### config.mk
export PLATFORM = ihp-sg13g2
export DESIGN_NAME = write_dma_ahb_master_flat
export DESIGN_NICKNAME = d
export VERILOG_FILES = /design/src/rtl/write_dma_ahb_master_if.sv /design/src/rtl/write_dma_ahb_master.sv /design/src/flat_wrapper.sv
export SDC_FILE = /design/constraint.sdc
export NUM_CORES = 1
export LEC_CHECK = 0
export ABC_AREA = 1
export BUFFER_PORTS_ARGS = -buffer_cell sg13g2_buf_1
export CORE_ASPECT_RATIO = 0.8
export CORE_MARGIN = 20
export CORE_UTILIZATION = 35
export CTS_CLUSTER_SIZE = 8
export DETAILED_ROUTE_END_ITERATION = 6
export SYNTH_ARGS = -nofsm -noshare
export SYNTH_HDL_FRONTEND = slang
export SYNTH_SLANG_ARGS = --single-unit
export TNS_END_PERCENT = 5
### constraint.sdc
create_clock -name HCLK -period 2.6 [get_ports HCLK]
set_clock_uncertainty 0.05 [all_clocks]
set_input_delay 0.39 -clock HCLK [delete_from_list [all_inputs] [get_ports HCLK]]
set_output_delay 0.39 -clock HCLK [all_outputs]
set_load 0.05 [all_outputs]
### src/rtl/write_dma_ahb_master_if.sv
// Bus bundle for the DMA write-path AHB-Lite initiator: command, source-buffer and AHB signals.
// WDMA_BUSY_INSERT_EN adds mem_RD_valid (source-data flow control).
interface write_dma_ahb_master_if #(
  parameter int BUF_AW = 4
) ();
  logic              start;
  logic [31:0]       start_addr;
  logic [4:0]        beat_count;
  logic [2:0]        burst_type;
  logic [BUF_AW-1:0] mem_RD_addr;
  logic [31:0]       mem_RD_data;
`ifdef WDMA_BUSY_INSERT_EN
  logic              mem_RD_valid;
`endif
  logic [31:0]       HADDR;
  logic [31:0]       HWDATA;
  logic              HWRITE;
  logic [2:0]        HBURST;
  logic [2:0]        HSIZE;
  logic [1:0]        HTRANS;
  logic              HREADY;
  logic              HRESP;
  logic              master_busy;
  logic              master_done;
  logic              dma_error;

  modport master (
`ifdef WDMA_BUSY_INSERT_EN
    input  mem_RD_valid,
`endif
    input  start, start_addr, beat_count, burst_type, mem_RD_data, HREADY, HRESP,
    output mem_RD_addr, HADDR, HWDATA, HWRITE, HBURST, HSIZE, HTRANS,
    output master_busy, master_done, dma_error
  );

  modport slave (
`ifdef WDMA_BUSY_INSERT_EN
    output mem_RD_valid,
`endif
    output start, start_addr, beat_count, burst_type, mem_RD_data, HREADY, HRESP,
    input  mem_RD_addr, HADDR, HWDATA, HWRITE, HBURST, HSIZE, HTRANS,
    input  master_busy, master_done, dma_error
  );
endinterface

### src/rtl/write_dma_ahb_master.sv
// AHB-Lite write-burst initiator for the DMA write path; one command in flight, 1KB-boundary safe.
// Optional WDMA_BUSY_INSERT_EN: stall on mem_RD_valid with BUSY (or IDLE before a NONSEQ).
module write_dma_ahb_master #(
  parameter int MAX_BEATS = 16,
  parameter int BUF_AW    = 4
) (
  input logic HCLK,
  input logic HRESET,
  write_dma_ahb_master_if.master bus
);
  localparam int BW = $clog2(MAX_BEATS) + 1;

  localparam logic [1:0] T_IDLE = 2'b00, T_BUSY = 2'b01, T_NSEQ = 2'b10, T_SEQ = 2'b11;
  localparam logic [2:0] B_SINGLE = 3'd0, B_INCR = 3'd1, B_INCR4 = 3'd3,
                         B_INCR8  = 3'd5, B_INCR16 = 3'd7;

  typedef enum logic [1:0] {S_IDLE, S_ADDR, S_DLAST, S_ERR} state_t;

  state_t      r_state;
  logic [31:0] r_haddr, r_hwdata;
  logic [1:0]  r_htrans, r_pend_tr;
  logic [2:0]  r_hburst;
  logic        r_hwrite, r_busy, r_done, r_err;
  logic        r_dph;    // a write data phase is on the bus this cycle
  logic        r_hold;   // waiting for source data before launching r_pend_tr
  logic [BW-1:0] r_beat, r_left;

  logic [BW-1:0] w_len;
  logic [2:0]    w_bt;
  logic [10:0]   w_end;
  logic          w_cross, w_err, w_src_ok;
  logic [31:0]   w_next_addr;
  logic [1:0]    w_next_tr;

  always_comb begin
    w_len = BW'(1);
    w_bt  = B_SINGLE;
    case (bus.burst_type)
      B_INCR: begin
        w_bt  = B_INCR;
        w_len = (int'(bus.beat_count) > MAX_BEATS) ? BW'(MAX_BEATS) : BW'(bus.beat_count);
      end
      B_INCR4:  begin w_bt = B_INCR4;  w_len = BW'(4);  end
      B_INCR8:  begin w_bt = B_INCR8;  w_len = BW'(8);  end
      B_INCR16: begin w_bt = B_INCR16; w_len = BW'(16); end
      default: ;
    endcase
  end

  // A burst whose last byte would land past the next 1KB line must be sent as INCR.
  assign w_end   = {1'b0, bus.start_addr[9:0]} + (11'(w_len) << 2);
  assign w_cross = w_end > 11'd1024;

  assign w_next_addr = r_haddr + 32'd4;
  assign w_next_tr   = (w_next_addr[9:0] == 10'd0) ? T_NSEQ : T_SEQ;
  assign w_err       = r_dph && bus.HRESP && !bus.HREADY;

`ifdef WDMA_BUSY_INSERT_EN
  assign w_src_ok = bus.mem_RD_valid;
`else
  assign w_src_ok = 1'b1;
`endif

  always_ff @(posedge HCLK or posedge HRESET) begin
    if (HRESET) begin
      r_state   <= S_IDLE;
      r_haddr   <= '0;
      r_hwdata  <= '0;
      r_htrans  <= T_IDLE;
      r_pend_tr <= T_IDLE;
      r_hburst  <= B_SINGLE;
      r_hwrite  <= 1'b0;
      r_busy    <= 1'b0;
      r_done    <= 1'b0;
      r_err     <= 1'b0;
      r_dph     <= 1'b0;
      r_hold    <= 1'b0;
      r_beat    <= '0;
      r_left    <= '0;
    end else begin
      r_done <= 1'b0;
      r_err  <= 1'b0;
      if (bus.HREADY) r_dph <= r_htrans[1];

      case (r_state)
        S_IDLE: begin
          if (bus.start && (w_len != '0)) begin
            r_state   <= S_ADDR;
            r_busy    <= 1'b1;
            r_hwrite  <= 1'b1;
            r_haddr   <= bus.start_addr;
            r_hburst  <= w_cross ? B_INCR : w_bt;
            r_beat    <= '0;
            r_left    <= w_len;
            r_pend_tr <= T_NSEQ;
            r_htrans  <= w_src_ok ? T_NSEQ : T_IDLE;
            r_hold    <= !w_src_ok;
          end
        end

        S_ADDR: begin
          if (w_err) begin
            r_state  <= S_ERR;
            r_htrans <= T_IDLE;
            r_haddr  <= '0;
            r_hold   <= 1'b0;
          end else if (bus.HREADY) begin
            if (r_hold) begin
              if (w_src_ok) begin
                r_htrans <= r_pend_tr;
                r_hold   <= 1'b0;
              end
            end else begin
              r_hwdata <= bus.mem_RD_data;
              if (r_left == BW'(1)) begin
                r_state  <= S_DLAST;
                r_htrans <= T_IDLE;
                r_haddr  <= '0;
              end else begin
                r_left    <= r_left - BW'(1);
                r_beat    <= r_beat + BW'(1);
                r_haddr   <= w_next_addr;
                r_pend_tr <= w_next_tr;
                if (w_next_tr == T_NSEQ) r_hburst <= B_INCR;
                // BUSY may only precede a SEQ; before a boundary NONSEQ we idle instead.
                if (w_src_ok)                r_htrans <= w_next_tr;
                else if (w_next_tr == T_SEQ) r_htrans <= T_BUSY;
                else                         r_htrans <= T_IDLE;
                r_hold <= !w_src_ok;
              end
            end
          end
        end

        S_DLAST: begin
          if (w_err) begin
            r_state <= S_ERR;
          end else if (bus.HREADY) begin
            r_state  <= S_IDLE;
            r_busy   <= 1'b0;
            r_done   <= 1'b1;
            r_hwrite <= 1'b0;
            r_beat   <= '0;
          end
        end

        S_ERR: begin
          if (bus.HREADY) begin
            r_state  <= S_IDLE;
            r_busy   <= 1'b0;
            r_done   <= 1'b1;
            r_err    <= 1'b1;
            r_hwrite <= 1'b0;
            r_beat   <= '0;
          end
        end

        default: r_state <= S_IDLE;
      endcase
    end
  end

  assign bus.mem_RD_addr = BUF_AW'(r_beat);
  assign bus.HADDR       = r_haddr;
  assign bus.HWDATA      = r_hwdata;
  assign bus.HWRITE      = r_hwrite;
  assign bus.HBURST      = r_hburst;
  assign bus.HSIZE       = 3'b010;
  assign bus.HTRANS      = r_htrans;
  assign bus.master_busy = r_busy;
  assign bus.master_done = r_done;
  assign bus.dma_error   = r_err;
endmodule

### src/flat_wrapper.sv
// flat-port wrapper written by rule: the top's interface ports become plain ports
module write_dma_ahb_master_flat 
#(
  parameter int MAX_BEATS = 16,
  parameter int BUF_AW    = 4
)
  (HCLK, HRESET, bus_start, bus_start_addr, bus_beat_count, bus_burst_type, bus_mem_RD_data, bus_HREADY, bus_HRESP, bus_mem_RD_addr, bus_HADDR, bus_HWDATA, bus_HWRITE, bus_HBURST, bus_HSIZE, bus_HTRANS, bus_master_busy, bus_master_done, bus_dma_error);
  write_dma_ahb_master_if #(.BUF_AW(BUF_AW)) bus_i ();
  input logic HCLK;
  input logic HRESET;
  input wire logic [$bits(bus_i.start)-1:0] bus_start;
  input wire logic [$bits(bus_i.start_addr)-1:0] bus_start_addr;
  input wire logic [$bits(bus_i.beat_count)-1:0] bus_beat_count;
  input wire logic [$bits(bus_i.burst_type)-1:0] bus_burst_type;
  input wire logic [$bits(bus_i.mem_RD_data)-1:0] bus_mem_RD_data;
  input wire logic [$bits(bus_i.HREADY)-1:0] bus_HREADY;
  input wire logic [$bits(bus_i.HRESP)-1:0] bus_HRESP;
  output wire logic [$bits(bus_i.mem_RD_addr)-1:0] bus_mem_RD_addr;
  output wire logic [$bits(bus_i.HADDR)-1:0] bus_HADDR;
  output wire logic [$bits(bus_i.HWDATA)-1:0] bus_HWDATA;
  output wire logic [$bits(bus_i.HWRITE)-1:0] bus_HWRITE;
  output wire logic [$bits(bus_i.HBURST)-1:0] bus_HBURST;
  output wire logic [$bits(bus_i.HSIZE)-1:0] bus_HSIZE;
  output wire logic [$bits(bus_i.HTRANS)-1:0] bus_HTRANS;
  output wire logic [$bits(bus_i.master_busy)-1:0] bus_master_busy;
  output wire logic [$bits(bus_i.master_done)-1:0] bus_master_done;
  output wire logic [$bits(bus_i.dma_error)-1:0] bus_dma_error;
  assign bus_i.start = bus_start;
  assign bus_i.start_addr = bus_start_addr;
  assign bus_i.beat_count = bus_beat_count;
  assign bus_i.burst_type = bus_burst_type;
  assign bus_i.mem_RD_data = bus_mem_RD_data;
  assign bus_i.HREADY = bus_HREADY;
  assign bus_i.HRESP = bus_HRESP;
  assign bus_mem_RD_addr = bus_i.mem_RD_addr;
  assign bus_HADDR = bus_i.HADDR;
  assign bus_HWDATA = bus_i.HWDATA;
  assign bus_HWRITE = bus_i.HWRITE;
  assign bus_HBURST = bus_i.HBURST;
  assign bus_HSIZE = bus_i.HSIZE;
  assign bus_HTRANS = bus_i.HTRANS;
  assign bus_master_busy = bus_i.master_busy;
  assign bus_master_done = bus_i.master_done;
  assign bus_dma_error = bus_i.dma_error;
  write_dma_ahb_master #(.MAX_BEATS(MAX_BEATS), .BUF_AW(BUF_AW)) u_core (.HCLK(HCLK), .HRESET(HRESET), .bus(bus_i));
endmodule
### ihp-sg13g2_excerpts/config.mk
# Excerpt of ihp-sg13g2/config.mk
# A value set with ?= is a default, which the design's own settings replace.
export DONT_USE_CELLS += \
sg13g2_lgcp_1 \
sg13g2_sighold \
sg13g2_slgcp_1 \
sg13g2_dfrbp_2
export IO_PLACER_V ?= Metal2
export IO_PLACER_H ?= Metal3
export MIN_ROUTING_LAYER    ?= Metal2
export MAX_ROUTING_LAYER    ?= Metal5
### ihp-sg13g2_excerpts/tech.lef
# Excerpt of ihp-sg13g2/lef/sg13g2_tech.lef
LAYER Metal2
  TYPE ROUTING ;
  DIRECTION VERTICAL ;
  PITCH 0.48 ;
  WIDTH 0.20 ;
END Metal2
LAYER Metal3
  TYPE ROUTING ;
  DIRECTION HORIZONTAL ;
  PITCH 0.42 ;
  WIDTH 0.20 ;
END Metal3
LAYER Metal4
  TYPE ROUTING ;
  DIRECTION VERTICAL ;
  PITCH 0.48 ;
  WIDTH 0.20 ;
END Metal4
LAYER Metal5
  TYPE ROUTING ;
  DIRECTION HORIZONTAL ;
  PITCH 0.42 ;
  WIDTH 0.20 ;
END Metal5
# Excerpt of ihp-sg13g2/lef/sg13g2_stdcell.lef
SITE CoreSite
  CLASS CORE ;
  SIZE 0.48 BY 3.78 ;
END CoreSite
### ihp-sg13g2_excerpts/setRC.tcl
# Excerpt of ihp-sg13g2/setRC.tcl
# kohm/um and pF/um, for estimates until the routed wires are extracted.
set_layer_rc -layer Metal2 -resistance 2.53519E-03 -capacitance 1.69121E-04
set_layer_rc -layer Metal3 -resistance 1.54329E-03 -capacitance 1.82832E-04
set_layer_rc -layer Metal4 -resistance 6.31424E-04 -capacitance 1.66454E-04
set_layer_rc -layer Metal5 -resistance 6.84051E-04 -capacitance 8.57431E-05
set_wire_rc -signal -resistance 2.07259E-03 -capacitance 1.73072E-04
set_wire_rc -clock -resistance 2.48603E-03 -capacitance 1.44812E-04
### ihp-sg13g2_excerpts/cells.lib
/* Excerpt of the cell library that the flow read, with its values unchanged. It holds, for a
   selection of cell families, the type with the most instances after synthesis of run 1. It also
   covers part of the worst setup path after synthesis of run 1. Delay tables are given for some
   arcs of that path, cut to the rows and columns near its slews and loads. Where several tables fit
   an arc's edges, the slowest sets its delay; tables that set no delay on this path are left out.
   The other tables are samples, cut to their first index points. Other cells, attributes and tables
   are omitted. */
/* ihp-sg13g2/lib/sg13g2_stdcell_typ_1p20V_25C.lib */
library (sg13g2_stdcell_typ_1p20V_25C) {
  delay_model : table_lookup;
  capacitive_load_unit (1,pf);
  leakage_power_unit : "1pW";
  time_unit : "1ns";
  voltage_unit : "1V";
  input_threshold_pct_fall : 50;
  input_threshold_pct_rise : 50;
  nom_temperature : 25;
  nom_voltage : 1.2;
  output_threshold_pct_fall : 50;
  output_threshold_pct_rise : 50;
  slew_lower_threshold_pct_fall : 20;
  slew_lower_threshold_pct_rise : 20;
  slew_upper_threshold_pct_fall : 80;
  slew_upper_threshold_pct_rise : 80;
  operating_conditions (sg13g2_stdcell_typ_1p20V_25C) {
    process : 1;
    temperature : 25;
    voltage : 1.2;
  }
  power_lut_template (POWER_7x7ds1) {
    variable_1 : input_transition_time;
    variable_2 : total_output_net_capacitance;
  }
  lu_table_template (TIMING_DELAY_7x7ds1) {
    variable_1 : input_net_transition;
    variable_2 : total_output_net_capacitance;
  }
  power_lut_template (passive_POWER_7x1ds1) {
    variable_1 : input_transition_time;
  }
  cell (sg13g2_a22oi_1) {
    area : 10.8486;
    pin (Y) {
      direction : "output";
      function : "!((A1*A2)+(B1*B2))";
      timing () {
        related_pin : "B2";
        timing_sense : negative_unate;
        timing_type : combinational;
        when : "(A1 * !A2)";
        cell_rise (TIMING_DELAY_7x7ds1) {
          index_1 ("0.0186, 0.0966");
          index_2 ("0.001, 0.0234");
          values ( \
            "0.0488768, 0.181292", \
            "0.0767183, 0.216653" \
          );
        }
      }
    }
    pin (A1) {
      direction : "input";
      capacitance : 0.00310361;
    }
    pin (A2) {
      direction : "input";
      capacitance : 0.00309569;
    }
    pin (B1) {
      direction : "input";
      capacitance : 0.00303787;
    }
    pin (B2) {
      direction : "input";
      capacitance : 0.00301539;
    }
  }
  cell (sg13g2_buf_4) {
    area : 14.5152;
    pin (X) {
      direction : "output";
      function : "A";
      timing () {
        related_pin : "A";
        timing_sense : positive_unate;
        timing_type : combinational;
        cell_fall (TIMING_DELAY_7x7ds1) {
          index_1 ("0.0186, 0.0966, 0.174");
          index_2 ("0.001, 0.0936, 0.156");
          values ( \
            "0.0624446, 0.126646, 0.162059", \
            "0.0998451, 0.165055, 0.200625", \
            "0.124525, 0.191821, 0.227359" \
          );
        }
      }
    }
    pin (A) {
      direction : "input";
      capacitance : 0.00370215;
    }
  }
  cell (sg13g2_dfrbpq_1) {
    area : 48.9888;
    cell_leakage_power : 510.516;
    pin (Q) {
      direction : "output";
      function : "IQ";
    }
    pin (CLK) {
      direction : "input";
      capacitance : 0.00276968;
      internal_power () {
        rise_power (passive_POWER_7x1ds1) {
          index_1 ("0.0186, 0.0966, 0.174");
          values ( \
            "0.0110468, 0.0106605, 0.0106869" \
          );
        }
      }
    }
    pin (D) {
      direction : "input";
      capacitance : 0.00141962;
    }
    pin (RESET_B) {
      direction : "input";
      capacitance : 0.00508666;
    }
    ff (IQ,IQN) {
      clear : "RESET_B'";
      clocked_on : "CLK";
      next_state : "D";
    }
  }
  cell (sg13g2_inv_1) {
    area : 5.4432;
    cell_leakage_power : 63.0032;
    pin (Y) {
      direction : "output";
      function : "!(A)";
    }
    pin (A) {
      direction : "input";
      capacitance : 0.00286745;
    }
  }
  cell (sg13g2_nand2_1) {
    area : 7.2576;
    cell_leakage_power : 81.2456;
    pin (Y) {
      direction : "output";
      function : "!(A*B)";
      internal_power () {
        related_pin : "B";
        rise_power (POWER_7x7ds1) {
          index_1 ("0.0186, 0.0966, 0.174");
          index_2 ("0.001, 0.0234");
          values ( \
            "0.00191815, 0.00206323", \
            "0.00176814, 0.00192937", \
            "0.00188254, 0.00186873" \
          );
        }
      }
    }
    pin (A) {
      direction : "input";
      capacitance : 0.00288593;
    }
    pin (B) {
      direction : "input";
      capacitance : 0.00297812;
    }
  }
  cell (sg13g2_nand4_1) {
    area : 10.8864;
    pin (Y) {
      direction : "output";
      function : "!(A*B*C*D)";
      timing () {
        related_pin : "A";
        timing_sense : negative_unate;
        timing_type : combinational;
        cell_fall (TIMING_DELAY_7x7ds1) {
          index_1 ("0.0186, 0.0966, 0.174");
          index_2 ("0.001, 0.0234");
          values ( \
            "0.0571422, 0.23621", \
            "0.0832838, 0.269501", \
            "0.101703, 0.302745" \
          );
        }
      }
    }
    pin (A) {
      direction : "input";
      capacitance : 0.00287103;
    }
    pin (B) {
      direction : "input";
      capacitance : 0.00301034;
    }
    pin (C) {
      direction : "input";
      capacitance : 0.00302907;
    }
    pin (D) {
      direction : "input";
      capacitance : 0.00299934;
    }
  }
  cell (sg13g2_nor3_2) {
    area : 16.3296;
    pin (Y) {
      direction : "output";
      function : "!(A+B+C)";
      timing () {
        related_pin : "C";
        timing_sense : negative_unate;
        timing_type : combinational;
        cell_rise (TIMING_DELAY_7x7ds1) {
          index_1 ("0.0186, 0.0966, 0.174, 0.3294, 0.6408");
          index_2 ("0.001, 0.0468, 0.078");
          values ( \
            "0.0462979, 0.253526, 0.390759", \
            "0.0695274, 0.282839, 0.420789", \
            "0.0837911, 0.313448, 0.451341", \
            "0.103388, 0.372808, 0.514885", \
            "0.131708, 0.469908, 0.631673" \
          );
        }
      }
    }
    pin (A) {
      direction : "input";
      capacitance : 0.00575969;
    }
    pin (B) {
      direction : "input";
      capacitance : 0.0057518;
    }
    pin (C) {
      direction : "input";
      capacitance : 0.00557185;
    }
  }
}
# [Word level (Yosys, flattened, before mapping)]
# Index checks and enable logic that the tools add are counted.
[totals] ram_bits=0 ff_bits=89 in_bits=77 memories=0 wordCells=124 rom_bits=0 output_inout_bits=80 latchBits=0
[classes] n_lt_le_gt_ge=2 bitwise_logic=2 shifts=0 reduce_logical=17 mul=0 div_mod_pow=0 muxes=66 n_eq_ne=19 n_addsub=4
[ops] cell="two-way mux 32 bit" count=5
[ops] cell="two-way mux 5 bit" count=13
[ops] cell="one-hot mux 32 bit (2 select lines)" count=1
[ops] cell="one-hot mux 5 bit (4 select lines)" count=2
[ops] cell="adder 32 x 3 -> 32 bit (second input constant)" count=1
[ops] cell="two-way mux 2 bit" count=16
[ops] cell="two-way mux 3 bit" count=7
[ops] cell="two-way mux 1 bit" count=12
[ops] cell="one-hot mux 3 bit (4 select lines)" count=1
[ops] cell="AND reduction 4 bit" count=3
[ops] cell="AND reduction 6 bit" count=2
[ops] cell="adder 10 x 7 -> 11 bit" count=1
[ops] cell="greater-than comparator 11 bit (second input constant)" count=1
[ops] cell="logical NOT 10 bit" count=1
[ops] cell="!= test 2 bit (second input constant)" count=5
[ops] cell="one-hot mux 5 bit (2 select lines)" count=1
[ops] cell="one-hot mux 2 bit (2 select lines)" count=2
[ops] cell="one-hot mux 2 bit (4 select lines)" count=1
[ops] cell="AND reduction 7 bit" count=1
[ops] cell="equality test 2 bit (second input constant)" count=3
[ops] cell="equality test 3 bit (second input constant)" count=2
[ops] cell="one-hot mux 1 bit (3 select lines)" count=2
[ops] cell="one-hot mux 3 bit (2 select lines)" count=1
[ops] cell="AND reduction 3 bit" count=2
[ops] cell="19 further kinds" count=24

# [Logic depth before layout (Yosys ltp)]
# Gate-level depths: netlist of run 1.
[logic_depth] ltp_word=10 mapped_depth=17 ltp_nobuf=17

# [Worst setup path before layout of run 1]
# No wires, ideal clock.
[synth_timing] path_kind="reg2reg" startpoint="reg u_core.r_haddr[2], in the netlist u_core.bus.HADDR[2]" endpoint="reg u_core.r_haddr[28], in the netlist u_core.bus.HADDR[28]" slack_ns=0.305 synth_period_minus_slack_ns=2.295 setup_ns=0.128 required_time_ns=2.422 stages_incl_launch_ff=16 arrival_time_ns=2.117 n_path_buf=1 cell_sequence="dfrbpq_1 > nand2_2 > nor3_2 > nand4_1 > nor3_2 > nand4_1 > buf_4 > nor3_2 > nand4_1 > nor3_2 > nand3_1 > nor2_2 > nand2_2 > nand2_1 > nand3_1 > a22oi_1"
[synth_via] elab_chain_cells=6
[synth_rtl] element="start, declared" line_no="write_dma_ahb_master.sv:20" rtl="logic [31:0] r_haddr, r_hwdata;"
[synth_rtl] element="start signal, assigned" line_no="write_dma_ahb_master.sv:91" rtl="r_haddr <= bus.start_addr;"
[synth_rtl] element="start signal, assigned" line_no="write_dma_ahb_master.sv:122" rtl="r_haddr <= w_next_addr;"
[synth_rtl] element="adder 32 x 3 -> 32 bit" line_no="write_dma_ahb_master.sv:54" rtl="assign w_next_addr = r_haddr + 32'd4;"
[synth_rtl] element="two-way mux 32 bit" line_no="write_dma_ahb_master.sv:115" rtl="if (r_left == BW'(1)) begin"
[synth_rtl] element="two-way mux 32 bit" line_no="write_dma_ahb_master.sv:108" rtl="if (r_hold) begin"
[synth_rtl] element="two-way mux 32 bit" line_no="write_dma_ahb_master.sv:107" rtl="end else if (bus.HREADY) begin"
[synth_rtl] element="two-way mux 32 bit" line_no="write_dma_ahb_master.sv:102" rtl="if (w_err) begin"
[synth_rtl] element="one-hot mux 32 bit (2 select lines)" line_no="write_dma_ahb_master.sv:85" rtl="case (r_state)"
# No other way between the ends. The select of a mux whose other input is x is not followed.
# A chain may end at the register's enable or synchronous reset.

# [Worst setup path after layout of run 1]
[layout_timing] startpoint="reg u_core.r_haddr[2], in the netlist u_core.bus.HADDR[2]" endpoint="reg u_core.r_haddr[30], in the netlist u_core.bus.HADDR[30]"
# The elaborated chain is that of the path after synthesis.

# [Use of the excerpt's cells after synthesis of run 1]
[synth_cells_by_type] cell="dfrbpq_1" count=84 total_area_um2=4115.1
[synth_cells_by_type] cell="inv_1" count=68 total_area_um2=370.1
[synth_cells_by_type] cell="nand2_1" count=52 total_area_um2=377.4
[synth_cells_by_type] cell="a22oi_1" count=27 total_area_um2=292.9
[synth_cells_by_type] cell="nand4_1" count=6 total_area_um2=65.3
[synth_cells_by_type] cell="nor3_2" count=5 total_area_um2=81.6
[synth_cells_by_type] cell="buf_4" count=1 total_area_um2=14.5
[synth_cells_by_type] cell="other types (24)" count=240 total_area_um2=2509.3
[synth_cells_by_type] cell="total" count=483 total_area_um2=7826.3

# [Cell delays on the worst setup path before layout of run 1]
# No wires, ideal clock.
[synth_path_start] path_kind="reg2reg" launch_clock_arrival_ns=0.0000
[synth_arcs] cell="dfrbpq_1" pins="CLK->Q" edges="rise->rise" in_slew_ns=0.0000 fanout=4 output_load_pF=0.0617 cell_delay_ns=0.3191
[synth_arcs] cell="nand2_2" pins="A->Y" edges="rise->fall" in_slew_ns=0.2566 fanout=5 output_load_pF=0.0167 cell_delay_ns=0.1262
[synth_arcs] cell="nor3_2" pins="C->Y" edges="fall->rise" in_slew_ns=0.0984 fanout=2 output_load_pF=0.0058 cell_delay_ns=0.0924
[synth_arcs] cell="nand4_1" pins="A->Y" edges="rise->fall" in_slew_ns=0.0848 fanout=5 output_load_pF=0.0167 cell_delay_ns=0.2094
[synth_arcs] cell="nor3_2" pins="C->Y" edges="fall->rise" in_slew_ns=0.2326 fanout=2 output_load_pF=0.0058 cell_delay_ns=0.1169
[synth_arcs] cell="nand4_1" pins="A->Y" edges="rise->fall" in_slew_ns=0.1038 fanout=1 output_load_pF=0.0036 cell_delay_ns=0.1063
[synth_arcs] cell="buf_4" pins="A->X" edges="fall->fall" in_slew_ns=0.1052 fanout=6 output_load_pF=0.0192 cell_delay_ns=0.1155
[synth_arcs] cell="nor3_2" pins="C->Y" edges="fall->rise" in_slew_ns=0.0325 fanout=6 output_load_pF=0.0183 cell_delay_ns=0.1292
[synth_arcs] cell="nand4_1" pins="A->Y" edges="rise->fall" in_slew_ns=0.1505 fanout=4 output_load_pF=0.0142 cell_delay_ns=0.2118
[synth_arcs] cell="nor3_2" pins="C->Y" edges="fall->rise" in_slew_ns=0.2147 fanout=3 output_load_pF=0.0088 cell_delay_ns=0.1296
[synth_arcs] cell="nand3_1" pins="A->Y" edges="rise->fall" in_slew_ns=0.1181 fanout=4 output_load_pF=0.0168 cell_delay_ns=0.1818
[synth_arcs] cell="nor2_2" pins="B->Y" edges="fall->rise" in_slew_ns=0.1822 fanout=4 output_load_pF=0.0200 cell_delay_ns=0.1486
[synth_arcs] cell="nand2_2" pins="A->Y" edges="rise->fall" in_slew_ns=0.1253 fanout=2 output_load_pF=0.0058 cell_delay_ns=0.0665
[synth_arcs] cell="nand2_1" pins="A->Y" edges="fall->rise" in_slew_ns=0.0571 fanout=1 output_load_pF=0.0029 cell_delay_ns=0.0395
[synth_arcs] cell="nand3_1" pins="A->Y" edges="rise->fall" in_slew_ns=0.0338 fanout=1 output_load_pF=0.0030 cell_delay_ns=0.0610
[synth_arcs] cell="a22oi_1" pins="B2->Y" edges="fall->rise" in_slew_ns=0.0520 fanout=1 output_load_pF=0.0014 cell_delay_ns=0.0633
[synth_capture] arrival_time_ns=2.1170 required_time_ns=2.4222 slack_ns=0.3052

==> flow_summary.yaml, run 1 <==
yosys:
  synth_top_area_share_pct: 52.6
  synthCells: 483
  netlist_top_cells_area: "dfrbpq_1, mux2_1, a21oi_1"
  yosysUniqueCellTypes: 31
  ys.flop_type: "dfrbpq_1"
  ys_ff_latch: 84
  synth.avg_cell_area_sq_um: 16.2
  yosys_warnings: 1
  synth_area_leader_cell: "dfrbpq_1"
  netlist_area_sq_mm: 0.00783
  yosysSeqAreaShare_pct: 52.6
final_layout:
  design_area_sq_mm: 0.00989
  finish.utilization_pct: 46.2
  final_cell_mix: "buf_1, dfrbpq_1, inv_1"
  area_growth_pct: 26.4
  n_antenna_cell: 0
  nets: 754
  final_common_cell: "buf_1"
  drive_gt1_share_pct: 4.51
floorplan:
  die_w_um: 207
  core_area_sq_mm: 0.0214
  taps: 0
  die_area_sq_mm: 0.0360
  fp-row-count: 34
  dieHeight_um: 174
  boundaryPins: 157
  initial_core_util_pct: 36.6
clock_tree:
  numCtsBuffers: 17
  clockRootBuffer: "buf_8"
  htreeDepth: 4
  post_cts_resized: 0
  path_clk_slew_ns: 0.03
  cts_buffer_depth: 2
  cts_tree: "built"
  cts_setup_buffers: 0
  ctsHoldBuffers: 0
  cts_sinks: 84
  clock_latency_ns: 0.29
global_route:
  gr-total-overflow: 0
  grt_pass1_vias: 4088
  grt_first_pass_wirelength_um: 27200
  grt_use_total_pct: 6.64
  antenna_found_initial: 0
  grt_max_degree: 17
hold_path:
  holdPathEnd: "u_core.bus.HWDATA[18]$_DFFE_PP0P_"
  min_path_cells: 2
  hp-start: "bus_mem_RD_data[18]"
  hold_path.class: "in -> reg"
pwr:
  power.density_mw_per_mm2: 699
  p_leak_nw: 773
  max-vdd-ir-drop_mv: 6.29
worst_setup_path:
  reg2regPathDepth: 15
  end_kind: "flop"
  critical_path_class: "reg -> reg"
  reg2reg_slack_ns: 0.34
  worstReg2RegStart: "u_core.bus.HADDR[2]$_DFFE_PP0P_"
  worstPathMaxFanout: 6
  start_kind: "flop"
  crit_required_ns: 2.72
  cp_data_arrival_time_ns: 2.38
  rr_endpoint: "u_core.bus.HADDR[30]$_DFFE_PP0P_"
sta:
  whs_ns: 0.224
  setup_violations: 0
  min_period_over_period_pct: 87.0
  setup_tns_ns: 0
  finalHoldViolCount: 0
  rsz0062_at_grt: "no"
  final_max_slew_viol_count: 0
  fin_crit_ns: 2.26
  max_freq_mhz: 442
  worst_pin_slew_ns: 0.275
  drv_fanout: 1
  setup_ws_ns: 0.338
  slew_headroom_pct: 89.0
placed_design:
  post-place-ws_ns: 0.280
  dpl.hpwl_um: 14600
  gp_congestion: 0.544
  port_buffers: 153
  placed_area_sq_mm: 0.00906
detailed_routing:
  dr_total_vias: 3928
  first_pass_iters: 5
  drc: 0
  viasPerCell: 5.72
  drt-initial-drc-count: 189
  ant_nets: 0
  wl_per_cell_um: 26.2
  routed_wl_um: 18000
job:
  cap_violations: 0
status:
  outcome: "finished with violations"
  violations: "fanout limit"
## kinds of logic (layout without fill, tap and decap cells)
kind of cell	count (synthesis)	in the layout	share of synthesized area [%]
xor gates and xnor gates	8	8	1.48
buffers and inverters	92	295	7.26
and+or+nand+nor	150	150	16.4
AOI/OAI and AO/OA	115	115	14.7
muxes	32	32	7.42
DFF	84	84	52.6
other	2	3	0.185
## worst max-delay path, cell delays in order (launching register included)
cell and delay (ns):
dfrbpq_1 0.21, nand2_2 0.10, nor3_2 0.11, nand4_1 0.18, nor3_2 0.13, nand4_1 0.15, nor3_2 0.20, nand4_1 0.16
buf_2 0.12, nor3_2 0.10, nand3_1 0.19, nor2_2 0.17, nand2b_2 0.07, nand2_1 0.04, nand3_1 0.07, a22oi_1 0.09
## state kept, by name, summed over array words and instances, names as in the netlist
name,cells
u_core.bus.HADDR,32
u_core.bus.HWDATA,32
u_core.r_left,5
u_core.r_beat,4
u_core.bus.HBURST,3
u_core.bus.HTRANS,2
u_core.r_state,2
u_core.bus.HWRITE,1
u_core.bus.dma_error,1
u_core.bus.master_done,1
u_core.r_dph,1
## how the worst max path moves through the flow
stage	from	endpoint	slack [ns]	cells after the start
detailed placement	u_core.bus.HADDR[2]$_DFFE_PP0P_	u_core.bus.HADDR[30]$_DFFE_PP0P_	0.28	14
CTS	u_core.bus.HADDR[2]$_DFFE_PP0P_	u_core.bus.HADDR[29]$_DFFE_PP0P_	0.29	14
global placement	u_core.bus.HADDR[2]$_DFFE_PP0P_	u_core.bus.HADDR[29]$_DFFE_PP0P_	0.36	14
global route	u_core.bus.HADDR[2]$_DFFE_PP0P_	u_core.bus.HADDR[27]$_DFFE_PP0P_	0.1	15
floorplan	u_core.bus.HADDR[2]$_DFFE_PP0P_	u_core.bus.HADDR[28]$_DFFE_PP0P_	0.31	15
finish	u_core.bus.HADDR[2]$_DFFE_PP0P_	u_core.bus.HADDR[30]$_DFFE_PP0P_	0.34	15
## power breakdown
part | total, W | internal, W | switching, W
Clock | 0.00136 | 0.000934 | 0.000424
Sequential | 0.00288 | 0.00263 | 0.000247
Combinational | 0.00268 | 0.000770 | 0.00191
## final cells by class
cell class / count / area [sq um]
Clock buffer: 17 / 749
Tie cell: 3 / 21.8
Timing Repair Buffer: 197 / 1440
Sequential cell: 84 / 4120
Inverter: 69 / 377
Fill cell: 1288 / 11500
Clock inverter: 12 / 65.3
Multi-Input combinational cell: 305 / 3130
## per-stage QoR
stage | cells | total power, W
2_1_floorplan | 484 | 0.00488
3_3_place_gp | 656 | 0.00557
3_5_place_dp | 656 | 0.00560
4_1_cts | 685 | 0.00700
5_1_grt | 687 | 0.00730
6_report | 687 | 0.00692
## cell usage after synthesis (5+ instances only)
cell type	count
a21o_1	6
a21oi_1	47
a221oi_1	7
a22oi_1	27
and2_1	5
buf_1	21
dfrbpq_1	84
inv_1	68
mux2_1	32
nand2_1	52
nand2b_1	5
nand3_1	21
nand4_1	6
nor2_1	34
nor2b_1	5
nor3_1	7
nor3_2	5
o21ai_1	28
xnor2_1	8
## layer usage
metal | up-vias | global-route usage [%] | wire, um
Metal4 | 0 | 0 | 372
Metal2 | 1764 | 15.7 | 9000
Metal5 | - | 0 | 0
Metal3 | 72 | 11.2 | 8600
Metal1 | 2092 | - | -
Note: power is estimated with default switching activity, not from simulation.
==> inputs of run 2 (changes only) <==
- CORE_UTILIZATION: 35 -> 30
==> run 2 against run 1 <==
Compared with the run above: the run still ends with fanout limit unresolved; total power is essentially flat; sequential power is essentially flat; sequential share of layout area shrank 0.099 points; critical endpoint is now u_core.bus.HADDR[29]$_DFFE_PP0P_; largest cell class unchanged; largest power group unchanged.
==> flow_summary.yaml, run 2 (synthesis gave the netlist of run 1 again) <==
clock_tree:
  post_cts_resized: 0
  clockRootBuffer: "buf_8"
  path_clk_slew_ns: 0.03
  ctsHoldBuffers: 0
  cts_buffer_depth: 2
  cts_sinks: 84
  numCtsBuffers: 17
  htreeDepth: 4
  cts_tree: "built"
  clock_latency_ns: 0.30
final_layout:
  n_antenna_cell: 0
  final_cell_mix: "buf_1, dfrbpq_1, inv_1"
  final_common_cell: "buf_1"
  area_growth_pct: 26.7
  nets: 757
  drive_gt1_share_pct: 4.20
pwr:
  p_seq_share_pct: 41.6
  switching_share_pct: 37.3
  max-vdd-ir-drop_mv: 5.69
  switchingPower_w: 0.00258
  total_power_w: 0.00691
  p_int_w: 0.00433
  p_leak_nw: 1010
  power_frac_comb_pct: 38.8
  clockPowerShare_pct: 19.6
  power.density_mw_per_mm2: 697
worst_setup_path:
  crit_required_ns: 2.71
  reg2reg_slack_ns: 0.34
  cp_num_cells: 15
  slowest_delay_ns: 0.21
  cp_common_cell: "nor3_2"
  cp_cell_sequence: "nand2_2 -> nor3_2 -> nand4_1 -> nor3_2 -> nand4_1 -> nor3_2 -> nand4_1 -> buf_4 -> nor3_2 -> nand3_1 -> nor2_2 -> nand2_2 -> nand2_1 -> nand3_1 -> a22oi_1"
  start_kind: "flop"
  reg2regPathDepth: 15
  critPathBufInv: 1
  cp_slowest_cell: "dfrbpq_1"
  critPathTopFamily: "simple AND/OR/NAND/NOR gates"
  rr_endpoint: "u_core.bus.HADDR[29]$_DFFE_PP0P_"
  worstPathMaxFanout: 6
  cp_data_arrival_time_ns: 2.38
  end_kind: "flop"
  worstReg2RegStart: "u_core.bus.HADDR[2]$_DFFE_PP0P_"
  critical_path_class: "reg -> reg"
placed_design:
  gp_congestion: 0.541
  dpl.hpwl_um: 14800
  port_buffers: 153
floorplan:
  core_area_sq_mm: 0.0252
  initial_core_util_pct: 31.1
  dieHeight_um: 184
  die_w_um: 221
  taps: 0
  fp-row-count: 37
  boundaryPins: 157
  die_area_sq_mm: 0.0407
status:
  outcome: "finished with violations"
  violations: "fanout limit"
global_route:
  grt_max_degree: 17
  gr-total-overflow: 0
  grt_first_pass_wirelength_um: 27400
  antenna_found_initial: 0
  grt_pass1_vias: 4127
  grt_use_total_pct: 5.95
sta:
  min_period_over_period_pct: 87.1
  setup_tns_ns: 0
  whs_ns: 0.234
  drv_fanout: 1
  max_freq_mhz: 442
  final_max_slew_viol_count: 0
  rsz0062_at_grt: "no"
  worst_pin_slew_ns: 0.283
  fin_crit_ns: 2.26
  setup_violations: 0
  finalHoldViolCount: 0
  slew_headroom_pct: 88.7
detailed_routing:
  routed_wl_um: 18100
  ant_nets: 0
  viasPerCell: 5.59
  wl_metal3_um: 8750
  top_layer: "Metal5"
  dr_total_vias: 3856
  drc: 0
  metal2_length_um: 9160
  wl_per_cell_um: 26.2
  drt-initial-drc-count: 141
  dr_wl_metal4_um: 179
  first_pass_iters: 4
hold_path:
  holdPathEnd: "u_core.bus.HWDATA[1]$_DFFE_PP0P_"
  hold_path.class: "in -> reg"
  hp-start: "bus_mem_RD_data[1]"
  min_path_cells: 2
job:
  cap_violations: 0
-- run 2: worst reg2reg max path, stage delays in order (launching register included) --
cell and delay (ns):
dfrbpq_1 0.21, nand2_2 0.10, nor3_2 0.11, nand4_1 0.19
nor3_2 0.12, nand4_1 0.16, nor3_2 0.19, nand4_1 0.16
buf_4 0.11, nor3_2 0.10, nand3_1 0.20, nor2_2 0.17
nand2_2 0.07, nand2_1 0.04, nand3_1 0.07, a22oi_1 0.08
-- run 2: metal layers --
metal	track usage, %	vias up
Metal5	0	-
Metal4	0	2
Metal3	10.4	39
Metal2	13.7	1716
Metal1	-	2099
-- run 2: how the worst max path moves through the flow --
stage                                       end  slack (ns)                            start
2_1_floorplan  u_core.bus.HADDR[28]$_DFFE_PP0P_        0.31  u_core.bus.HADDR[2]$_DFFE_PP0P_
3_3_place_gp   u_core.bus.HADDR[27]$_DFFE_PP0P_        0.33                bus_burst_type[0]
3_5_place_dp   u_core.bus.HADDR[29]$_DFFE_PP0P_        0.30  u_core.bus.HADDR[2]$_DFFE_PP0P_
4_1_cts        u_core.bus.HADDR[28]$_DFFE_PP0P_        0.29  u_core.bus.HADDR[2]$_DFFE_PP0P_
5_1_grt        u_core.bus.HADDR[28]$_DFFE_PP0P_         0.1  u_core.bus.HADDR[2]$_DFFE_PP0P_
6_report       u_core.bus.HADDR[29]$_DFFE_PP0P_        0.34  u_core.bus.HADDR[2]$_DFFE_PP0P_
-- run 2: power groups by stage --
| stage | sequential [W] | clock [W] | combinational (W) |
|---|---|---|---|
| CTS | 0.00288 | 0.00139 | 0.00272 |
| detailed placement | 0.00289 | 0 | 0.00271 |
| floorplan | 0.00377 | 0 | 0.00111 |
| global placement | 0.00288 | 0 | 0.00272 |
| finish | 0.00288 | 0.00136 | 0.00268 |
| global route | 0.00294 | 0.00144 | 0.00292 |
-- run 2: layout make-up --
class,count,area (sq um)
timing repair buffer,200,1460
fill,1597,15300
tie,3,21.8
clock inverter,12,65.3
clock buffer,17,749
inverter,69,377
multi-input combinational,305,3130
sequential,84,4120
-- run 2: repair_timing --
item / 4_1_cts / 5_1_grt
setup buffers: 0 / 1
endpoints found under the setup margin: 0 / 1
endpoints found under the hold margin: 0 / 0
-- run 2: through the flow --
step / util, % / setup WS, ns / std cells / cell area (sq um)
after floorplan: - / 0.305 / 484 / 7830
after global placement: 36.1 / 0.330 / 660 / 9090
after detailed placement: 36.1 / 0.298 / 660 / 9090
after CTS: 39.3 / 0.291 / 689 / 9900
after global routing: 39.4 / 0.0968 / 690 / 9920
final: 39.4 / 0.336 / 690 / 9920
==> inputs of run 3 (changes only) <==
- RECOVER_POWER: not set -> 100
==> run 3 against run 2 <==
Compared with the run above: the flow still finishes with violations (fanout limit); die area stayed put; highest routed layer unchanged; core utilization about the same; first-iteration DRC count did not move; sequential cell count did not move; routed wire length is essentially flat; via count did not move; clock power hardly changed; final area is essentially flat; combinational power hardly changed; sequential power barely moved; maximum frequency decreased by 0.52%.
==> flow_summary.yaml, run 3 (synthesis gave the netlist of run 1 again) <==
sta:
  slew_headroom_pct: 88.7
  rsz0062_at_grt: "no"
  fin_crit_ns: 2.28
  setup_tns_ns: 0
  drv_fanout: 1
  min_period_over_period_pct: 87.5
  setup_violations: 0
  finalHoldViolCount: 0
  worst_pin_slew_ns: 0.283
  final_max_slew_viol_count: 0
  max_freq_mhz: 439
floorplan:
  dieHeight_um: 184
  boundaryPins: 157
  die_w_um: 221
  initial_core_util_pct: 31.1
  fp-row-count: 37
  core_area_sq_mm: 0.0252
  taps: 0
  die_area_sq_mm: 0.0407
worst_setup_path:
  cp_common_cell: "nor3_2"
  start_kind: "flop"
  critPathTopFamily: "simple AND/OR/NAND/NOR gates"
  crit_required_ns: 2.71
  cp_cell_sequence: "nand2_2 -> nor3_2 -> nand4_1 -> nor3_2 -> nand4_1 -> nor3_2 -> nand4_1 -> buf_1 -> nor3_2 -> nand3_1 -> nor2_2 -> nand2_2 -> nand2_1 -> nand3_1 -> a22oi_1"
  critPathBufInv: 1
  critical_path_class: "reg -> reg"
  cp_slowest_cell: "dfrbpq_1"
  cp_data_arrival_time_ns: 2.39
  slowest_delay_ns: 0.21
  worstPathMaxFanout: 6
  end_kind: "flop"
pwr:
  power.density_mw_per_mm2: 697
  max-vdd-ir-drop_mv: 5.69
  power_frac_comb_pct: 38.8
  p_int_w: 0.00433
  switching_share_pct: 37.3
  clockPowerShare_pct: 19.6
  p_seq_share_pct: 41.6
  switchingPower_w: 0.00258
  p_leak_nw: 1010
detailed_routing:
  ant_nets: 0
  drc: 0
  drt-initial-drc-count: 141
  routed_wl_um: 18100
  first_pass_iters: 4
  viasPerCell: 5.59
  wl_per_cell_um: 26.2
  dr_total_vias: 3856
job:
  cap_violations: 0
clock_tree:
  clockRootBuffer: "buf_8"
  ctsHoldBuffers: 0
  cts_setup_buffers: 0
  cts_buffer_depth: 2
  cts_sinks: 84
  post_cts_resized: 0
  clock_latency_ns: 0.30
  path_clk_slew_ns: 0.03
  htreeDepth: 4
  cts_tree: "built"
  numCtsBuffers: 17
hold_path:
  hold_path.class: "in -> reg"
status:
  violations: "fanout limit"
  outcome: "finished with violations"
placed_design:
  dpl.hpwl_um: 14800
  gp_congestion: 0.541
  port_buffers: 153
final_layout:
  drive_gt1_share_pct: 4.06
  final_cell_mix: "buf_1, dfrbpq_1, inv_1"
  finish.utilization_pct: 39.4
  n_antenna_cell: 0
  area_growth_pct: 26.6
  final_common_cell: "buf_1"
  nets: 757
global_route:
  grt_pass1_vias: 4127
  grt_use_total_pct: 5.95
  gr-total-overflow: 0
  antenna_found_initial: 0
  grt_first_pass_wirelength_um: 27400
  grt_max_degree: 17
==> run 3: cell type report <==
class	count	area [sq um]
Sequential cell	84	4120
Clock inverter	12	65.3
Clock buffer	17	749
Multi-Input combinational cell	305	3130
Timing Repair Buffer	200	1450
Inverter	69	377
Fill cell	1598	15300
Tie cell	3	21.8
==> run 3: per-stage QoR <==
| stage | setup WS, ns | cells | cell area (sq um) | hold slack (ns) | total power [W] |
|---|---|---|---|---|---|
| after global placement | 0.330 | 660 | 9090 | 0.231 | 0.00560 |
| after detailed placement | 0.298 | 660 | 9090 | 0.234 | 0.00560 |
| after floorplan | 0.305 | 484 | 7830 | 0.218 | 0.00488 |
| after global routing | 0.0750 | 690 | 9910 | 0.207 | 0.00730 |
| after CTS | 0.291 | 689 | 9900 | 0.205 | 0.00699 |
| final | 0.324 | 690 | 9910 | 0.234 | 0.00691 |
==> run 3: final timing paths <==
kind	from	end	slack [ns]	depth (start not counted)
worst min-delay path	bus_mem_RD_data[1]	u_core.bus.HWDATA[1]$_DFFE_PP0P_	0.23	2
worst max register to register	u_core.bus.HADDR[2]$_DFFE_PP0P_	u_core.bus.HADDR[29]$_DFFE_PP0P_	0.32	15
worst min register to register	u_core.bus.HBURST[2]$_DFFE_PP0P_	u_core.bus.HBURST[2]$_DFFE_PP0P_	0.24	2
min in group asynchronous	HRESET	u_core.r_dph$_DFFE_PP0P_	0.40	2
worst max-delay path	u_core.bus.HADDR[2]$_DFFE_PP0P_	u_core.bus.HADDR[29]$_DFFE_PP0P_	0.32	15
max in group asynchronous	HRESET	u_core.bus.HADDR[9]$_DFFE_PP0P_	1.49	4
==> run 3: layer usage <==
metal,vias up,GRT usage (%),wire length (um),share of wire [%]
Metal3,39,10.4,8740,48
Metal2,1716,13.7,9130,51
Metal5,-,0,2,0.011
Metal1,2099,-,-,-
Metal4,2,0,201,1.1
==> run 3: power groups by stage <==
stage | Sequential, W | Clock (W) | Combinational, W
floorplan | 0.00377 | 0 | 0.00111
global placement | 0.00288 | 0 | 0.00272
detailed placement | 0.00289 | 0 | 0.00271
CTS | 0.00288 | 0.00139 | 0.00272
global route | 0.00294 | 0.00144 | 0.00292
finish | 0.00287 | 0.00136 | 0.00268
